$ cat config.mk
export PLATFORM = ihp-sg13g2
export DESIGN_NAME = uart_rx
export DESIGN_NICKNAME = d
export VERILOG_FILES = /design/src/rtl/uart_rx.sv
export SDC_FILE = /design/constraint.sdc
export NUM_CORES = 1
export LEC_CHECK = 0
export ABC_CLOCK_PERIOD_IN_PS = 3400
export CORE_MARGIN = 30
export CORE_UTILIZATION = 35
export DETAILED_ROUTE_END_ITERATION = 10
export DONT_BUFFER_PORTS = 1
export HOLD_SLACK_MARGIN = 0.06
export SETUP_SLACK_MARGIN = 0.1
export SKIP_CTS_REPAIR_TIMING = 1
export SLEW_MARGIN = 30
export SYNTH_ARGS = -nofsm -noshare
export SYNTH_HDL_FRONTEND = slang
export SYNTH_SLANG_ARGS = --single-unit
$ cat constraint.sdc
create_clock -name clk -period 3.4 [get_ports clk]
set_input_delay 0.68 -clock clk [delete_from_list [all_inputs] [get_ports clk]]
set_output_delay 0.68 -clock clk [all_outputs]
set_load 0.03 [all_outputs]
$ cat src/rtl/uart_rx.sv
// rtl/uart_rx.sv - oversampling UART receiver with 3-sample majority vote, parity and stop checking
module uart_rx #(
  parameter int DATA_WIDTH = 8
) (
  input  logic                  clk,
  input  logic                  rst,
  input  logic                  rx_in,
  input  logic [5:0]            prescale,
  input  logic                  par_en,
  input  logic                  par_typ,
  output logic [DATA_WIDTH-1:0] p_data,
  output logic                  data_valid,
  output logic                  par_err,
  output logic                  stp_err
);

  localparam int BW = (DATA_WIDTH > 1) ? $clog2(DATA_WIDTH) : 1;

  typedef enum logic [2:0] {
    IDLE   = 3'd0,
    START  = 3'd1,
    DATA   = 3'd2,
    PARITY = 3'd3,
    STOP   = 3'd4
  } state_t;

  state_t                state;
  state_t                state_nxt;

  logic [5:0]            edge_cnt;
  logic [BW-1:0]         bit_cnt;
  logic [DATA_WIDTH-1:0] shift_reg;
  logic                  par_flag;
  logic                  samp_a;
  logic                  samp_b;
  logic                  sampled_bit;

  logic [5:0]            last_edge;
  logic [5:0]            mid_edge;
  logic                  end_of_bit;
  logic                  last_data_bit;
  logic                  par_expected;
  logic                  frame_done;
  logic                  start_seen;

  logic                  valid_d;
  logic                  par_err_d;
  logic                  stp_err_d;

  // Bit-period geometry derived from the oversampling ratio. The three
  // samples straddle the centre of the bit; the decision waits for the
  // last edge so the registered majority is settled by then.
  assign last_edge     = prescale - 6'd1;
  assign mid_edge      = {1'b0, prescale[5:1]};
  assign end_of_bit    = (state != IDLE) && (edge_cnt == last_edge);
  assign last_data_bit = (bit_cnt == BW'(DATA_WIDTH - 1));
  assign par_expected  = (^shift_reg) ^ par_typ;
  assign frame_done    = (state == STOP) && end_of_bit;
  assign start_seen    = (state == IDLE) && !rx_in;

  // State register.
  always_ff @(posedge clk or negedge rst) begin
    if (!rst) begin
      state <= IDLE;
    end else begin
      state <= state_nxt;
    end
  end

  // Next-state decode; every transition out of a frame state happens at end-of-bit.
  always_comb begin
    state_nxt = state;
    case (state)
      IDLE: begin
        if (!rx_in) begin
          state_nxt = START;
        end
      end
      START: begin
        if (end_of_bit) begin
          // A start bit that votes high was a glitch on the line.
          state_nxt = sampled_bit ? IDLE : DATA;
        end
      end
      DATA: begin
        if (end_of_bit && last_data_bit) begin
          state_nxt = par_en ? PARITY : STOP;
        end
      end
      PARITY: begin
        if (end_of_bit) begin
          state_nxt = STOP;
        end
      end
      STOP: begin
        if (end_of_bit) begin
          state_nxt = IDLE;
        end
      end
      default: begin
        state_nxt = IDLE;
      end
    endcase
  end

  // Frame result decode; the pulses are registered below so they land one cycle after the stop bit ends.
  always_comb begin
    valid_d   = 1'b0;
    par_err_d = 1'b0;
    stp_err_d = 1'b0;
    if (frame_done) begin
      stp_err_d = !sampled_bit;
      par_err_d = par_flag;
      valid_d   = sampled_bit && !par_flag;
    end
  end

  // Output registers: single-cycle pulses, p_data only moves on a clean frame.
  always_ff @(posedge clk or negedge rst) begin
    if (!rst) begin
      data_valid <= 1'b0;
      par_err    <= 1'b0;
      stp_err    <= 1'b0;
      p_data     <= '0;
    end else begin
      data_valid <= valid_d;
      par_err    <= par_err_d;
      stp_err    <= stp_err_d;
      if (valid_d) begin
        p_data <= shift_reg;
      end
    end
  end

  // Edge and bit counters. The detection cycle is edge 0, so the counter
  // starts at 1 when leaving IDLE and is parked at 0 while idle.
  always_ff @(posedge clk or negedge rst) begin
    if (!rst) begin
      edge_cnt <= '0;
      bit_cnt  <= '0;
    end else if (state == IDLE) begin
      edge_cnt <= rx_in ? 6'd0 : 6'd1;
      bit_cnt  <= '0;
    end else begin
      if (end_of_bit) begin
        edge_cnt <= '0;
      end else begin
        edge_cnt <= edge_cnt + 6'd1;
      end
      if (end_of_bit && (state == START)) begin
        bit_cnt <= '0;
      end else if (end_of_bit && (state == DATA)) begin
        bit_cnt <= bit_cnt + 1'b1;
      end
    end
  end

  // Three samples around mid-bit; the third one resolves the majority into sampled_bit.
  always_ff @(posedge clk or negedge rst) begin
    if (!rst) begin
      samp_a      <= 1'b0;
      samp_b      <= 1'b0;
      sampled_bit <= 1'b0;
    end else if (state != IDLE) begin
      if (edge_cnt == mid_edge - 6'd1) begin
        samp_a <= rx_in;
      end
      if (edge_cnt == mid_edge) begin
        samp_b <= rx_in;
      end
      if (edge_cnt == mid_edge + 6'd1) begin
        sampled_bit <= (samp_a & samp_b) | (samp_a & rx_in) | (samp_b & rx_in);
      end
    end
  end

  // Data shift register (LSB arrives first) and sticky parity mismatch for the current frame.
  always_ff @(posedge clk or negedge rst) begin
    if (!rst) begin
      shift_reg <= '0;
      par_flag  <= 1'b0;
    end else begin
      if ((state == DATA) && end_of_bit) begin
        shift_reg <= {sampled_bit, shift_reg[DATA_WIDTH-1:1]};
      end
      if (start_seen) begin
        par_flag <= 1'b0;
      end else if ((state == PARITY) && end_of_bit && (sampled_bit != par_expected)) begin
        par_flag <= 1'b1;
      end
    end
  end

endmodule
# Word-level counts from Yosys, hierarchy flattened
# Cells that the tools add are included.
[word_totals]
input_bits = 11
output_inout_bits = 11
word_cells = 78
regBits = 35
[classes]
n_reduce_logical = 21
addsub = 5
eq_ne = 15
bitwise_logic = 6
mux = 19
[ops]
columns = ["cell", "count"]
rows = [
  ["$mux W3", 9],
  ["$eq A6 B6 Y1", 3],
  ["$pmux W3 S5", 1],
  ["$mux W6", 2],
  ["$ne A2 B2 Y1 const B", 5],
  ["$logic_and A1 B1 Y1", 9],
  ["$reduce_xor A8 Y1", 1],
  ["$add A5 B1 Y6 const B", 1],
  ["$add A6 B1 Y6 const B", 1],
  ["$eq A3 B2 Y1 const B", 2],
  ["$eq A3 B3 Y1 const B", 2],
  ["$eq A6 B5 Y1", 1],
  ["$mux W1", 6],
  ["$reduce_and A2 Y1", 3],
  ["$reduce_bool A3 Y1", 2],
  ["$sub A5 B1 Y6 const B", 1],
  ["$sub A6 B1 Y6 const B", 1],
  ["$reduce_and A5 Y1", 1],
  ["$add A3 B1 Y3 const B", 1],
  ["$and A1 B1 Y1", 3],
  ["$eq A3 B1 Y1 const B", 1],
  ["$logic_not A1 Y1", 3],
  ["$logic_not A3 Y1", 1],
  ["$mux W2", 1],
  ["other kinds (4)", 5],
]

# Depth between registers and ports, before layout
[depth]
word_depth = 7
ltp_mapped = 9
depth_no_buf = 6

# Least setup slack after synthesis
# Ideal clock, no wire load.
[synth_timing]
path_type = "input to register"
start = "input port prescale[5]"
end = "register p_data[0]"
cell_stages = 8
t_required_ns = 3.278
n_path_buf = 2
arrival_time_ns = 1.672
setup_time_ns = 0.122
setup_slack_ns = 1.605
cell_sequence = "xnor2_1 mux2_1 a221oi_1 o21ai_1 buf_4 nor4_2 buf_8 mux2_1"
[synth_between]
elab_chain_cells = 5
[synth_lines]
columns = ["item", "line", "source"]
rows = [
  ["start: declaration", "8", "input logic [5:0] prescale,"],
  ["$sub A6 B1 Y6", "53", "assign last_edge = prescale - 6'd1;"],
  ["$eq A6 B6 Y1", "55", "assign end_of_bit = (state != IDLE) && (edge_cnt == last_edge);"],
  ["$logic_and A1 B1 Y1", "55", ""],
  ["$logic_and A1 B1 Y1", "58", "assign frame_done = (state == STOP) && end_of_bit;"],
  ["$mux W1", "111", "if (frame_done) begin"],
  ["via valid_d", "46", "logic valid_d;"],
  ["end signal: assignment", "130", "p_data <= shift_reg;"],
  ["end: declaration", "11", "output logic [DATA_WIDTH-1:0] p_data,"],
]
# The timed path passes the listed nets, and every way through them passes these cells.
# A chain may end at the register's enable or synchronous reset.

# Final worst setup path
[layout_timing]
start = "register state[2]"
end = "register bit_cnt[2]"
[layout_between]
elab_chain_cells = 5
elab_cells_between_ends = 10
cone_classes = "eq/ne: 2; mux: 2; reduce/logical: 6"
[layout_lines]
columns = ["item", "line", "source"]
rows = [
  ["start: declaration", "27", "state_t state;"],
  ["start signal: assignment", "66", "state <= state_nxt;"],
  ["$reduce_bool A3 Y1", "55", ""],
  ["$logic_and A1 B1 Y1", "55", ""],
  ["$logic_and A1 B1 Y1", "150", "if (end_of_bit && (state == START)) begin"],
  ["$mux W3", "150", ""],
  ["$mux W3", "141", "end else if (state == IDLE) begin"],
  ["end signal: assignment", "153", "bit_cnt <= bit_cnt + 1'b1;"],
  ["end: declaration", "31", "logic [BW-1:0] bit_cnt;"],
]
# Parallel ways exist; a longest one is shown, timed or not.

==> impl_metrics.yaml <==
setup_path:
  cp_slowest_cell: "nor3_1"
  r2r_start: "state[2]"
  critical_path.top_delay_family: "simple AND/OR/NAND/NOR gates"
  cpMostUsedCell: "buf_1"
  regToRegEndpoint: "bit_cnt[2]"
  end_kind: "flop"
  cp_max_fo: 8
  crit_chain: "nor3_1 -> nand2b_1 -> nor4_1 -> o21ai_1 -> buf_1 -> buf_1 -> mux2_2 -> nand3_1"
  path_class: "reg2reg"
  reg2regPathDepth: 8
  r2r_slack_ns: 1.53
  startpoint_type: "flop"
  worst_ep_required_time_ns: 3.50
  path_buf_inv: 2
  worstPathArrival_ns: 1.97
  crit_path_max_incr_delay_ns: 0.37
route:
  first_pass_iters: 4
  dr_wl_metal3_um: 2750
  routed_via_density: 6.47
  drtAntennaViolNets: 0
  wl_metal4_um: 153
  drtIter0Drc: 48
  drt_wl_total_um: 5900
  drc: 0
  vias: 1482
  avgRoutedWirePerCell_um: 25.8
  metal2_length_um: 3000
power_and_ir_drop:
  p_leak_nw: 440
  vdd_drop_max_mv: 2.14
  powerDensity_mw_per_mm2: 317
  power.total_mw: 1.23
placement:
  dpl.cell_count: 215
  dp_hpwl_um: 4460
  gp_congestion: 0.501
  portBuffers: 0
  placed_cell_area_sq_mm: 0.00371
  dp_slack_ns: 1.29
die:
  nWellTaps: 0
  io_pins: 22
  std_cell_rows: 27
  start_util: 0.361
  die_x_um: 165
  die-area_sq_mm: 0.0272
  core_sq_mm: 0.0107
  chipHeight_um: 165
job:
  drv_cap: 0
cells_and_area:
  postLayoutCellArea_sq_mm: 0.00387
  fin_cells: 229
  final_layout_size_suffix_gt1_frac: 0.0611
  diodes: 0
  synthToLayoutAreaGrowth_pct: 0.329
  fin_nets: 237
timing:
  fin_crit_ns: 1.87
  skew_ns: 0.00566
  fmax_mhz: 535
  rsz0062_at_grt: "false"
  setup_viol: 0
  setup_tns_ns: 0
  slew_viol_final: 0
  fanout_violations: 0
  hold_violations: 0
  maxSlewHeadroom: 0.831
  min_period_over_period: 0.550
  setup_ws_ns: 1.53
  tightest_slew_ns: 0.424
global_route:
  grt_max_degree: 36
  antenna_found_initial: 0
  grt_overflow: 0
  grt_pass1_wl_um: 9320
  grt_pass1_vias: 1541
  track_usage: 0.0309
min_path:
  whs_endpoint: "par_err"
  min-delay-start: "par_flag"
  hold_path.class: "reg2reg"
  hold_depth: 2
logic_synthesis:
  ys_ff_latch: 35
  ys.warnings.count: 1
  synth_common_cells: "dfrbpq_1, mux2_1, nor2_1"
  syn_nets: 230
  synth_most_common_cell: "dfrbpq_1"
  synth_area_sq_mm: 0.00386
  yosys.area.top_type: "dfrbpq_1"
  synth_ff_type: "dfrbpq_1"
  yosys.area.top_type_share: 0.445
  yosysUniqueCellTypes: 33
  avgSynthCellArea_sq_um: 17.6
  synth_area_leaders: "dfrbpq_1, mux2_1, xnor2_1, nor2_1, a21oi_1"
  synth_cells: 219
  yosysSeqAreaShare: 0.445
clocking:
  ctsRootBufferMaster: "buf_4"
  cts_tree: "done"
  clk_latency_ns: 0.22
  cts.sinks: 35
  path_clk_slew_ns: 0.04
  h-tree-depth: 3
  numCtsBuffers: 9
  clk_path_buf_depth: 2
outcome:
  outcome: "completed"
[cells by family after synthesis]
| family | Yosys count | share of synthesized area |
|---|---|---|
| muxes | 24 | 0.113 |
| AOI/OAI and AO/OA | 29 | 0.0771 |
| DFF | 35 | 0.445 |
| xor gates and xnor gates | 22 | 0.0828 |
| and+or+nand+nor | 89 | 0.218 |
| buffers and inverters | 20 | 0.0640 |
[worst max-delay path by stage]
stage | start | to | cells past startpoint
finish | state[2] | bit_cnt[2] | 8
global route | state[2] | bit_cnt[2] | 8
CTS | state[2] | bit_cnt[2] | 8
detailed placement | prescale[5] | p_data[2] | 7
global placement | prescale[5] | p_data[7] | 7
floorplan | prescale[5] | p_data[0] | 8
[worst min-delay path, stage by stage, from the launching register on]
cell and delay, ns:
dfrbpq_1 0.20, inv_1 0.04, nor3_1 0.05
[through the flow]
stage | util | hold WS [ns]
after global routing | 0.362 | 0.351
final | 0.362 | 0.323
after detailed placement | 0.348 | 0.314
after floorplan | - | 0.274
after global placement | 0.348 | 0.313
after CTS | 0.362 | 0.324
[layer usage]
| layer | vias to the layer above | track usage | share of wire |
|---|---|---|---|
| Metal1 | 817 | - | - |
| Metal2 | 641 | 0.0748 | 0.51 |
| Metal3 | 24 | 0.0515 | 0.47 |
| Metal4 | 0 | 0 | 0.026 |
| Metal5 | - | 0 | 0 |
[area by class of cell]
cell class                 count  area (sq um)
clock inverter                 5          27.2
inverter                       8          43.5
clock buffer                   9           131
fill                         684          6810
sequential                    35          1710
timing repair buffer           8          58.1
multi-input combinational    164          1900
[report_power, final]
group          switching [mW]  internal, mW
combinational           0.152         0.156
clock                  0.0948         0.101
sequential             0.0644         0.658
total                   0.311         0.916
[layout by cell type, fill, tap and decap left out]
cell and n:
dfrbpq_1 35, mux2_1 23, nor2_1 20, xnor2_1 18, inv_1 13, a21oi_1 10
nand2_1 10, nand2b_1 9, buf_4 9, nor4_1 8, o21ai_1 8, nand3_1 8
buf_1 8, nor2b_1 7, a22oi_1 6, nor3_1 5, and2_1 4, xor2_1 4
nand4_1 4, a221oi_1 3, and3_1 3, nand3b_1 2, or3_1 2, a21o_1 2
or4_1 2, or2_1 1, nand2b_2 1, nor4_2 1, or4_2 1, or3_2 1
mux2_2 1
(Power assumes the default switching activity.)
